==> src/rtl/dff_bank_arbiter.sv <==
// dff_bank_arbiter: round-robin arbiter owning a shared WIDTH-bit q/qb flip-flop bank
// Define DFF_ARB_TIMEOUT_EN to preempt an owner after MAX_HOLD cycles when others are waiting
module dff_bank_arbiter #(
    parameter int NREQ     = 4,
    parameter int WIDTH    = 8,
    parameter int MAX_HOLD = 8
) (
    input  logic                    clk,
    input  logic                    rst_n,
    input  logic [NREQ-1:0]         req,
    input  logic [NREQ-1:0]         wr_en,
    input  logic [NREQ*WIDTH-1:0]   d,
    output logic [NREQ-1:0]         gnt,
    output logic [WIDTH-1:0]        q,
    output logic [WIDTH-1:0]        qb,
    output logic                    busy,
    output logic [$clog2(NREQ)-1:0] owner_id
);
    localparam int IW = $clog2(NREQ);
    typedef enum logic {IDLE, OWN} state_t;
    state_t state, state_nx;
    logic [NREQ-1:0] cand, gnt_nx;
    logic [IW-1:0] win, ptr, ptr_nx, owner_nx;
    logic [WIDTH-1:0] d_own, q_nx, qb_nx;
    logic found, own, rel, pre, wr, take, busy_nx;
    int idx;
    if (NREQ < 2 || NREQ > 16 || MAX_HOLD < 2) begin : g_bad_params
        $error("dff_bank_arbiter: NREQ must be 2..16 and MAX_HOLD >= 2");
    end
    assign own   = state == OWN;
    assign rel   = own && !req[owner_id];
    assign wr    = own && req[owner_id] && wr_en[owner_id];
    assign d_own = d[int'(owner_id)*WIDTH +: WIDTH];
    // the current owner never competes in a handoff search
    assign cand  = own ? req & ~gnt : req;
`ifdef DFF_ARB_TIMEOUT_EN
    localparam int HW = $clog2(MAX_HOLD);
    logic [HW-1:0] hold, hold_nx;
    assign pre     = own && hold == HW'(MAX_HOLD - 1) && req[owner_id] && |cand;
    assign hold_nx = take ? '0 : (own && hold != HW'(MAX_HOLD - 1)) ? hold + 1'b1 : hold;
`else
    assign pre = 1'b0;
`endif
    assign take = found && (!own || rel || pre);
    always_comb begin
        win   = '0;
        found = 1'b0;
        idx   = 0;
        for (int k = 0; k < NREQ; k++) begin
            idx = int'(ptr) + k;
            if (idx >= NREQ) idx = idx - NREQ;
            if (!found && cand[IW'(idx)]) begin
                win   = IW'(idx);
                found = 1'b1;
            end
        end
    end
    always_comb begin
        state_nx = state;
        gnt_nx   = gnt;
        busy_nx  = busy;
        owner_nx = owner_id;
        ptr_nx   = ptr;
        q_nx     = wr ? d_own : q;
        qb_nx    = wr ? ~d_own : qb;
        if (take) begin
            state_nx = OWN;
            gnt_nx   = NREQ'(1) << win;
            busy_nx  = 1'b1;
            owner_nx = win;
            ptr_nx   = win == IW'(NREQ - 1) ? '0 : win + 1'b1;
        end else if (rel) begin
            state_nx = IDLE;
            gnt_nx   = '0;
            busy_nx  = 1'b0;
        end
    end
    always_ff @(posedge clk) begin
        if (!rst_n) begin
            state    <= IDLE;
            gnt      <= '0;
            busy     <= 1'b0;
            owner_id <= '0;
            ptr      <= '0;
            q        <= '0;
            qb       <= '1;
`ifdef DFF_ARB_TIMEOUT_EN
            hold     <= '0;
`endif
        end else begin
            state    <= state_nx;
            gnt      <= gnt_nx;
            busy     <= busy_nx;
            owner_id <= owner_nx;
            ptr      <= ptr_nx;
            q        <= q_nx;
            qb       <= qb_nx;
`ifdef DFF_ARB_TIMEOUT_EN
            hold     <= hold_nx;
`endif
        end
    end
endmodule

==> config.mk <==
export PLATFORM = ihp-sg13g2
export DESIGN_NAME = dff_bank_arbiter
export DESIGN_NICKNAME = d
export VERILOG_FILES = /design/src/rtl/dff_bank_arbiter.sv
export SDC_FILE = /design/constraint.sdc
export NUM_CORES = 1
export LEC_CHECK = 0
export BUFFER_PORTS_ARGS = -buffer_cell sg13g2_buf_2
export CORE_ASPECT_RATIO = 0.8
export CORE_MARGIN = 20
export CORE_UTILIZATION = 50
export DETAILED_ROUTE_END_ITERATION = 8
export PLACE_DENSITY = 0.82
export SLEW_MARGIN = 0
export SYNTH_ARGS = -nofsm -noshare
export SYNTH_HDL_FRONTEND = slang
export SYNTH_SLANG_ARGS = --single-unit
==> constraint.sdc <==
create_clock -name clk -period 1.57 [get_ports clk]
set_input_delay 0.314 -clock clk [delete_from_list [all_inputs] [get_ports clk]]
set_output_delay 0.314 -clock clk [all_outputs]
set_load 0.005 [all_outputs]
### Word-level counts from Yosys, hierarchy flattened

Cells that the tools add are included.

* output and inout port bits: 23
* bits of input ports: 42
* register bits after elaboration: 25
* word-level logic and storage cells: 77

* reductions and logical operators: 14
* $add $sub $neg: 8
* equality and inequality tests: 1
* bitwise gates (word level): 3
* shifts and indexed selects: 2
* multiplexer cells: 34
* magnitude comparators: 9

Operators by type and width (count)
* 32-bit by 6-bit variable part select with 8-bit output: 1
* 2-bit two-way mux: 9
* 2-bit by 4-bit < comparator with 1-bit output, second input constant: 4
* 1-bit two-way mux: 16
* 1-bit binary-select mux with 2-bit select: 6
* 4-bit two-way mux: 3
* 3-bit >= comparator, second input constant: 3
* 8-bit inverter: 1
* 2-bit by 1-bit subtractor with 2-bit output, second input constant: 4
* 1-bit logical AND: 7
* 2-bit by 2-bit adder with 3-bit output, second input constant: 2
* 1-bit logical NOT: 5
* 4-bit AND: 1
* 4-bit inverter: 1
* 1-bit by 2-bit << shifter with 4-bit output, first input constant: 1
* 2-bit by 1-bit adder with 3-bit output, second input constant: 1
* 2-bit by 3-bit >= comparator with 1-bit output, second input constant: 1
* 2-bit by 3-bit < comparator with 1-bit output, second input constant: 1
* 2-bit by 1-bit adder with 2-bit output, second input constant: 1
* 2-bit == test, second input constant: 1
* 2-bit nonzero test: 1
* 1-bit logical OR: 1

### Depth between registers and ports, before layout

Gate-level depths: netlist of run 1.

* word-level depth: 18
* depth in mapped cells: 8
* depth with buffers taken out: 6

### Worst setup path after synthesis of run 1

Ideal clock, no wire load.

* path kind: input-to-reg
* start point: input port req[3]
* end point: register gnt[3]
* setup time: 0.123 ns
* slack: 0.353 ns
* stages: 6
* arrival time: 1.094 ns
* cell sequence: or2_1 -> a221oi_1 -> nand2_2 -> o21ai_1 -> nand2_1 -> a21oi_1

* cells in the longest elaborated chain, start to end: 17
* elaborated cells between the ends (all ways): 37
* those cells by class: shift: 1; mux: 24; bitwise: 1; reduce/logical: 11

Ends and longest elaborated chain
* start, declared: RTL line 10 `input logic [NREQ-1:0] req,`
* 4-bit AND: RTL line 35 `assign cand = own ? req & ~gnt : req;`
* 4-bit two-way mux: RTL line 35
* 1-bit binary-select mux with 2-bit select: RTL line 52 `if (!found && cand[IW'(idx)]) begin`
* 1-bit two-way mux (implied by the code) (2 in a row): RTL line 52
* 1-bit two-way mux: RTL line 52
* 1-bit logical NOT: RTL line 52
* 1-bit logical AND: RTL line 52
* 1-bit two-way mux: RTL line 52
* 1-bit logical NOT: RTL line 52
* 1-bit logical AND: RTL line 52
* 1-bit two-way mux: RTL line 52
* 1-bit logical NOT: RTL line 52
* 1-bit logical AND: RTL line 52
* 2-bit two-way mux or 1-bit two-way mux (tied branches): RTL line 52
* 1-bit by 2-bit << shifter with 4-bit output or 1-bit logical AND (tied branches): RTL line 68, 44
* 4-bit two-way mux or 2-bit nonzero test (tied branches)
* end signal, assigned: RTL line 92 `gnt <= gnt_nx;`
* end, declared: RTL line 13 `output logic [NREQ-1:0] gnt,`

Several ways; a longest one is shown, not always the timed one. The select of a mux whose other input is x is not followed.
A chain may end at the register's enable or synchronous reset.

### Worst setup path in the final report of run 1

* start point: register owner_id[0]
* end point: register qb[1]

* cells in the longest elaborated chain, start to end: 4
* elaborated cells between the ends (all ways): 8
* those cells by class: shift: 1; mux: 4; bitwise: 1; reduce/logical: 2

Ends and longest elaborated chain
* start, declared: RTL line 17 `output logic [$clog2(NREQ)-1:0] owner_id`
* start signal, assigned: RTL line 94 `owner_id <= owner_nx;`
* parallel branches: the longest is 4 deep, another holds 32-bit by 6-bit variable part select with 8-bit output
* end signal, assigned: RTL line 97 `qb <= qb_nx;`
* end, declared: RTL line 15 `output logic [WIDTH-1:0] qb,`

Parallel ways; which one is timed is not known. The select of a mux whose other input is x is not followed.

==> results of run 1 <==
-- cell usage in the layout, fill, tap and decap left out --
cell      count
a21oi_2       1
o21ai_1      13
tiehi        25
buf_1        10
and2_1        2
a22oi_1       3
a21oi_1      22
dfrbpq_1     25
or2_1         3
nand2_1      10
nor2_1       13
inv_1         9
nand3b_1      1
nand2b_1      5
or3_1         1
nand3_1       3
nor3_1        2
xor2_1        1
mux4_1       10
buf_4         5
nand2_2       2
a21o_1        1
a221oi_1      2
nor2b_1      12
buf_2        66
-- Yosys cell counts, drive strengths merged --
cell,count,area [um^2]
inv,6,32.7
nor2,13,94.3
a21oi,23,214
or3,1,12.7
dfrbpq,25,1220
nand2,12,94.3
tiehi,1,7.26
buf,8,87.1
o21ai,13,118
a22oi,3,32.5
a21o,1,12.7
nor3,2,18.1
mux4,10,381
nand3,3,27.2
nand3b,1,12.7
xor2,1,14.5
nor2b,12,109
a221oi,2,29.0
or2,3,27.2
nand2b,5,45.4
and2,2,18.1
-- worst max path at each step --
stage / slack, ns / endpoint / startpoint
3_5_place_dp: 0.19 / gnt[2]$_SDFFE_PN0P_ / req[3]
3_3_place_gp: 0.20 / gnt[2]$_SDFFE_PN0P_ / req[3]
4_1_cts: 0.28 / qb[1]$_SDFFE_PN1P_ / owner_id[0]$_SDFFE_PN0P_
5_1_grt: 0.18 / q[0]$_SDFFE_PN0P_ / owner_id[0]$_SDFFE_PN0P_
6_report: 0.29 / qb[1]$_SDFFE_PN1P_ / owner_id[0]$_SDFFE_PN0P_
2_1_floorplan: 0.35 / gnt[3]$_SDFFE_PN0P_ / req[3]
-- per-layer routing --
layer | global-route usage | part of all wire | vias to the layer above | routed length, um
Metal3 | 0.116 | 0.45 | 18 | 2900
Metal4 | 0 | 0.0070 | 0 | 45
Metal2 | 0.179 | 0.54 | 604 | 3470
Metal1 | - | - | 722 | -
Metal5 | 0 | 0 | - | 0
-- cell families (layout without fill, tap and decap cells) --
| logic type | after synthesis | after routing | synth area share |
|---|---|---|---|
| muxes | 10 | 10 | 0.146 |
| AOI/OAI and AO/OA | 42 | 42 | 0.156 |
| DFF | 25 | 25 | 0.469 |
| xor gates and xnor gates | 1 | 1 | 0.00556 |
| buffers and inverters | 14 | 90 | 0.0458 |
| other | 1 | 25 | 0.00278 |
| and+or+nand+nor | 54 | 54 | 0.176 |
-- stage by stage --
step                      area (um^2)  utilization
after floorplan                  2790            -
after global placement           3370        0.691
after detailed placement         3370        0.691
after CTS                        3460        0.709
after global routing             3460        0.709
final                            3460        0.709
-- tightest hold or removal path: stages (launching register included) --
cell and delay [ns]:
dfrbpq_1 0.19, a21oi_1 0.06, nor2_1 0.03
-- flip-flops by register name, indices dropped and copies added (netlist names) --
signal,cells
gnt,4
own,1
owner_id,2
ptr,2
q,8
qb,8
-- power by group --
group | internal [mW] | switching (mW) | total [mW]
clock network | 0.124 | 0.143 | 0.266
logic | 0.254 | 0.208 | 0.462
registers | 0.938 | 0.0460 | 0.984
total | 1.32 | 0.396 | 1.71
-- area by class of cell --
class,instances,area (um^2)
clock buffer,5,72.6
clock inverter,3,16.3
fill,239,1420
inverter,6,32.7
multi-input combinational,107,1260
sequential,25,1220
tie,25,181
timing repair buffer,76,671
==> impl_metrics.env, run 1 <==
export IMPL_status="complete, no violations"
export IMPL_critPathLaunchType="flip-flop"
export IMPL_min_to="q[4]$_SDFFE_PN0P_"
export IMPL_cp_top_family="buffers and inverters"
export IMPL_critPathKind="flip-flop to flip-flop"
export IMPL_grt_overflow=0
export IMPL_yosysSeqAreaShare=0.469
export IMPL_hold_class="flip-flop to flip-flop"
export IMPL_cts_max_level=2
export IMPL_ant_nets=0
export IMPL_port_buffers=64
export IMPL_grtUsageTotal=0.0720
export IMPL_grt_setup_unrepaired="no"
export IMPL_hold_depth=2
export IMPL_dp_cells=239
export IMPL_wirelength_um=6410
export IMPL_syn_inst=147
export IMPL_rows=16
export IMPL_synth_distinct_cells=26
export IMPL_cts_hold_buf=0
export IMPL_grt_pass1_vias=1428
export IMPL_ioPinCount=65
export IMPL_max_freq_ghz=0.781
export IMPL_cp_max_fo=7
export IMPL_drc_errors=0
export IMPL_tightest_slew_ns=0.349
export IMPL_final_period_utilization=0.816
export IMPL_numCtsBuffers=5
export IMPL_clkTransAtPathRegs_ns=0.05
export IMPL_place_gp_congestion=0.593
export IMPL_hpwlAfterDp_um=5450
export IMPL_worst_slack_ns=0.289
export IMPL_crit_required_ns=1.63
export IMPL_ctsResizeCount=0
export IMPL_drive_gt1_frac=0.300
export IMPL_hold_viol=0
export IMPL_routedWlPerCell_um=25.9
export IMPL_drv_cap=0
export IMPL_antenna_found_initial=0
export IMPL_firstDrtPassIters=4
export IMPL_slew_headroom=0.861
export IMPL_max_stage_delay_ns=0.29
export IMPL_finClkSkew_ns=0.00558
export IMPL_synth_area_um2=2610
export IMPL_grt_max_degree=9
export IMPL_clock_path_buffers=2
export IMPL_tns_ns=0
export IMPL_antenna_cells=0
export IMPL_cts_root_buf="buf_4"
export IMPL_setup_viol=0
export IMPL_r2r_start="owner_id[0]$_SDFFE_PN0P_"
export IMPL_cts_sinks=25
export IMPL_crit_arrival_ns=1.34
export IMPL_clk_latency_ns=0.20
export IMPL_ir_drop_v=0.00680
export IMPL_path_cells="buf_2, mux4_1, nand2_2, buf_1, nor2b_1, o21ai_1"
export IMPL_syn_to_final_growth_pct=32.4
export IMPL_r2r_end="qb[1]$_SDFFE_PN1P_"
export IMPL_fp_dieArea_um2=12600
export IMPL_fin_total_pwr_mw=1.71
export IMPL_coreArea_um2=4880
export IMPL_die_h_um=105
export IMPL_die_w_um=121
export IMPL_tap_cells=0
export IMPL_start_util=0.536
export IMPL_slowest_stage="mux4_1"
export IMPL_drv_fanout=0
export IMPL_ys_ff_latch=25
export IMPL_cts_setup_buffers=0
export IMPL_crit_path_end_kind="flip-flop"
export IMPL_viasPerCell=5.44
export IMPL_nNetsFinal=288
export IMPL_crit_cells=6
export IMPL_rrSetupSlack_ns=0.29
export IMPL_final_cells=247
export IMPL_p_per_area_nw_per_um2=495
export IMPL_hold_start="q[4]$_SDFFE_PN0P_"
export IMPL_post_place_ws_ns=0.187
export IMPL_worst_r2r_cell_count=6
export IMPL_fin_crit_ns=1.28
export IMPL_drt_iter0_drc=117
export IMPL_cts_tree="done"
export IMPL_path_buf_inv=2
export IMPL_holdWs_ns=0.310
export IMPL_finalMaxSlewViolations=0
export IMPL_cellLeakagePower_nw=109
export IMPL_syn_area_per_cell_um2=17.8
export IMPL_vias=1344
export IMPL_grt_first_pass_wirelength_um=9660
export IMPL_yosysWarnings=1
(Power assumes the default switching activity.)
==> run 2, diff against run 1 <==
==> constraint.sdc (replaced) <==
create_clock -name clk -period 1.3 [get_ports clk]
set_input_delay 0.26 -clock clk [delete_from_list [all_inputs] [get_ports clk]]
set_output_delay 0.26 -clock clk [all_outputs]
set_load 0.005 [all_outputs]
==> impl_metrics.env, run 2 (synthesis gave the netlist of run 1 again) <==
export IMPL_status="complete, no violations"
export IMPL_layout_common_cells="buf_2, dfrbpq_1, tiehi"
export IMPL_tightest_slew_ns=0.272
export IMPL_firstDrtPassIters=4
export IMPL_crit_path_end_kind="flip-flop"
export IMPL_numCtsBuffers=5
export IMPL_tap_cells=0
export IMPL_cts_max_level=2
export IMPL_critPathKind="flip-flop to flip-flop"
export IMPL_start_util=0.536
export IMPL_port_buffers=64
export IMPL_final_period_utilization=0.936
export IMPL_dp_cells=243
export IMPL_clock_path_buffers=2
export IMPL_fin_crit_ns=1.22
export IMPL_wl_metal4_um=164
export IMPL_ir_drop_v=0.00613
export IMPL_hold_class="primary input to flip-flop"
export IMPL_critPathLaunchType="flip-flop"
export IMPL_max_stage_delay_ns=0.25
export IMPL_cp_top_family="buffers and inverters"
export IMPL_drv_fanout=0
export IMPL_hold_viol=0
export IMPL_viasPerCell=5.34
export IMPL_wirelength_um=6700
export IMPL_cts_tree="done"
export IMPL_cts_hold_buf=0
export IMPL_syn_to_final_growth_pct=34.4
export IMPL_drc_errors=0
export IMPL_worst_slack_ns=0.0829
export IMPL_slowest_stage="mux4_1"
export IMPL_drive_gt1_frac=0.306
export IMPL_path_cells="buf_1, buf_2, buf_4, mux4_1, nor2b_1, a21oi_1, nor2_1"
export IMPL_wl_metal3_um=2890
export IMPL_vias=1346
export IMPL_hpwlAfterDp_um=5640
export IMPL_final_common_cell="buf_2"
export IMPL_crit_required_ns=1.37
export IMPL_ioPinCount=65
export IMPL_post_place_ws_ns=-0.133
export IMPL_final_cells=252
export IMPL_nNetsFinal=293
export IMPL_setup_viol=0
export IMPL_ant_nets=0
export IMPL_grt_pass1_vias=1413
export IMPL_grt_setup_unrepaired="yes"
export IMPL_die_w_um=121
export IMPL_grt_first_pass_wirelength_um=9970
export IMPL_grt_max_degree=9
export IMPL_drv_cap=0
export IMPL_crit_arrival_ns=1.29
export IMPL_antenna_cells=0
export IMPL_max_freq_ghz=0.822
export IMPL_finClkSkew_ns=0.00551
export IMPL_clk_latency_ns=0.20
export IMPL_holdWs_ns=0.233
export IMPL_clkTransAtPathRegs_ns=0.05
export IMPL_fp_dieArea_um2=12600
export IMPL_wl_metal2_um=3640
export IMPL_cellLeakagePower_nw=105
export IMPL_cp_max_fo=8
export IMPL_cts_root_buf="buf_4"
export IMPL_routedWlPerCell_um=26.6
export IMPL_drt_iter0_drc=97
export IMPL_top_regs="q (8), qb (8), gnt (4)"
export IMPL_tns_ns=0
export IMPL_finalMaxSlewViolations=0
export IMPL_cts_sinks=25
export IMPL_antenna_found_initial=0
export IMPL_die_h_um=105
export IMPL_p_per_area_nw_per_um2=595
export IMPL_grt_overflow=0
export IMPL_rows=16
export IMPL_coreArea_um2=4880
export IMPL_grtUsageTotal=0.0745
export IMPL_slew_headroom=0.892
export IMPL_path_buf_inv=3
export IMPL_place_gp_congestion=0.596
-- run 2: cell count changes in the layout (fill, tap and decap cells not counted) --
| cell | previous run | this run |
|---|---|---|
| buf_4 | 5 | 7 |
| buf_1 | 10 | 12 |
| buf_2 | 66 | 67 |
-- run 2: routing by layer --
metal | share of wire | vias up | GRT usage
Metal1 | - | 735 | -
Metal2 | 0.54 | 581 | 0.193
Metal4 | 0.024 | 0 | 0.00151
Metal5 | 0 | - | 0
Metal3 | 0.43 | 30 | 0.113
-- run 2: area by class of cell --
type                       count  area (um^2)
tie                           25          181
sequential                    25         1220
fill                         245         1360
timing repair buffer          81          724
inverter                       6         32.7
multi-input combinational    107         1260
clock buffer                   5         72.6
clock inverter                 3         16.3
-- run 2: worst register-to-register path, stage by stage, from the launching register on --
cell,delay (ns)
dfrbpq_1,0.22
buf_1,0.13
buf_2,0.10
buf_4,0.16
mux4_1,0.26
nor2b_1,0.10
a21oi_1,0.09
nor2_1,0.05
-- run 2: timing repair --
action                                  CTS  global route
setup buffers                             0             1
endpoints found under the setup margin   16            13
resized for setup                         1             1
pin swaps                                 0             2
-- run 2: final timing paths --
kind / from / endpoint / slack [ns] / cells past startpoint
max reg2reg: owner_id[0]$_SDFFE_PN0P_ / q[0]$_SDFFE_PN0P_ / 0.08 / 7
min: rst_n / qb[5]$_SDFFE_PN1P_ / 0.23 / 2
max: owner_id[0]$_SDFFE_PN0P_ / q[0]$_SDFFE_PN0P_ / 0.08 / 7
min reg2reg: q[5]$_SDFFE_PN0P_ / q[5]$_SDFFE_PN0P_ / 0.31 / 2
-- run 2: stage by stage --
stage                      util  area (um^2)  power, mW
after floorplan               -         2790       1.58
after global placement    0.697         3400       1.75
after detailed placement  0.699         3410       1.77
after CTS                 0.717         3500       2.09
after global routing      0.720         3510       2.18
final                     0.720         3510       2.09
-- run 2: report_power, final --
group,internal (mW),total [mW],switching (mW)
Combinational,0.320,0.579,0.259
Sequential,1.13,1.19,0.0558
Clock,0.149,0.323,0.174
Total,1.60,2.09,0.488
==> run 3, diff against run 2 <==
--- a/config.mk
+++ b/config.mk
@@ -10,7 +10,7 @@
 export CORE_MARGIN = 20
 export CORE_UTILIZATION = 50
 export DETAILED_ROUTE_END_ITERATION = 8
-export PLACE_DENSITY = 0.82
+export PLACE_DENSITY = 0.86
 export SLEW_MARGIN = 0
 export SYNTH_ARGS = -nofsm -noshare
 export SYNTH_HDL_FRONTEND = slang
==> impl_metrics.env, run 3 (synthesis gave the netlist of run 1 again) <==
export IMPL_cp_max_fo=8
export IMPL_clk_latency_ns=0.20
export IMPL_post_place_ws_ns=-0.00446
export IMPL_hold_class="primary input to flip-flop"
export IMPL_final_period_utilization=0.909
export IMPL_wl_metal3_um=2530
export IMPL_firstDrtPassIters=4
export IMPL_routedWlPerCell_um=26.8
export IMPL_cts_sinks=25
export IMPL_wirelength_um=6730
export IMPL_crit_required_ns=1.36
export IMPL_nNetsFinal=292
export IMPL_max_freq_ghz=0.846
export IMPL_clock_path_buffers=2
export IMPL_hold_viol=0
export IMPL_finalMaxSlewViolations=0
export IMPL_vias=1394
export IMPL_wl_metal2_um=4090
export IMPL_grt_pass1_vias=1449
export IMPL_final_common_cell="buf_2"
export IMPL_port_buffers=64
export IMPL_cts_tree="done"
export IMPL_crit_path_end_kind="flip-flop"
export IMPL_tap_cells=0
export IMPL_fp_dieArea_um2=12600
export IMPL_clkTransAtPathRegs_ns=0.05
export IMPL_numCtsBuffers=5
export IMPL_critPathLaunchType="flip-flop"
export IMPL_num_fill_cells=231
export IMPL_top_regs="q (8), qb (8), gnt (4)"
export IMPL_die_w_um=121
export IMPL_wl_metal4_um=118
export IMPL_die_h_um=105
export IMPL_place_gp_congestion=0.506
export IMPL_grt_max_degree=9
export IMPL_drive_gt1_frac=0.307
export IMPL_cts_max_level=2
export IMPL_critPathKind="flip-flop to flip-flop"
export IMPL_crit_arrival_ns=1.24
export IMPL_fin_crit_ns=1.18
export IMPL_worst_slack_ns=0.118
export IMPL_drt_iter0_drc=99
export IMPL_p_per_area_nw_per_um2=596
export IMPL_postLayoutCoreUtil=0.719
export IMPL_cellLeakagePower_nw=108
export IMPL_status="complete, no violations"
export IMPL_cts_hold_buf=0
export IMPL_grt_overflow=0
export IMPL_drv_cap=0
export IMPL_path_cells="buf_1, buf_4, mux4_1, nor2b_1, o21ai_1"
export IMPL_slowest_stage="mux4_1"
export IMPL_ant_nets=0
export IMPL_grt_setup_unrepaired="no"
export IMPL_drc_errors=0
export IMPL_drv_fanout=0
export IMPL_cts_root_buf="buf_4"
export IMPL_setup_viol=0
export IMPL_ioPinCount=65
export IMPL_syn_to_final_growth_pct=34.2
export IMPL_ir_drop_v=0.00899
export IMPL_hpwlAfterDp_um=5750
export IMPL_rows=16
export IMPL_coreArea_um2=4880
export IMPL_grt_first_pass_wirelength_um=10100
export IMPL_grtUsageTotal=0.0761
export IMPL_layout_common_cells="buf_2, dfrbpq_1, tiehi"
export IMPL_viasPerCell=5.55
export IMPL_finClkSkew_ns=0.00330
export IMPL_max_stage_delay_ns=0.25
export IMPL_tightest_slew_ns=0.253
export IMPL_slew_headroom=0.899
export IMPL_antenna_found_initial=0
export IMPL_antenna_cells=0
export IMPL_start_util=0.536
export IMPL_holdWs_ns=0.252
## run 3: worst paths after layout
kind | startpoint | end | slack, ns | cells after the start
hold / removal | rst_n | ptr[0]$_SDFFE_PN0P_ | 0.25 | 3
hold reg to reg | q[6]$_SDFFE_PN0P_ | q[6]$_SDFFE_PN0P_ | 0.31 | 2
setup reg to reg | owner_id[0]$_SDFFE_PN0P_ | qb[4]$_SDFFE_PN1P_ | 0.12 | 5
setup / recovery | owner_id[0]$_SDFFE_PN0P_ | qb[4]$_SDFFE_PN1P_ | 0.12 | 5
## run 3: power breakdown
group          internal (mW)  switching (mW)
logic                  0.319           0.258
clock network          0.149           0.176
registers               1.13          0.0528
total                   1.60           0.487
## run 3: per-layer routing
layer   part of all wire  track usage  vias to the layer above
Metal2              0.61        0.210                      642
Metal1                 -            -                      733
Metal4             0.018            0                        0
Metal3              0.38        0.107                       19
Metal5                 0            0                        -
## run 3: repair_timing
action,4_1_cts,5_1_grt
setup endpoints to repair,0,9
hold endpoints to repair,0,0
setup buffers,0,2
resized for setup,0,2
## run 3: cell type report
cell class	count	area, um^2	share of cell area
clock buffers	5	72.6	0.0207
repair buffers	80	717	0.204
flip-flops and latches	25	1220	0.349
clock inverters	3	16.3	0.00466
inverters	6	32.7	0.00932
tie cells	25	181	0.0518
multi-input cells	107	1260	0.360
## run 3: through the flow
stage	std cells	power, mW	instance area (um^2)	TNS (ns)
6_report	251	2.09	3510	0
5_1_grt	251	2.19	3510	0
4_1_cts	249	2.09	3480	0
3_5_place_dp	241	1.77	3390	-0.00636
3_3_place_gp	241	1.75	3390	0
2_1_floorplan	171	1.58	2790	0
## run 3: critical path: cells and delay by family, from the launching register on
family / cells / cell delay, ns
AOI/OAI and AO/OA: 1 / 0.12
buffers and inverters: 2 / 0.35
DFF: 1 / 0.21
muxes: 1 / 0.25
and+or+nand+nor: 1 / 0.11
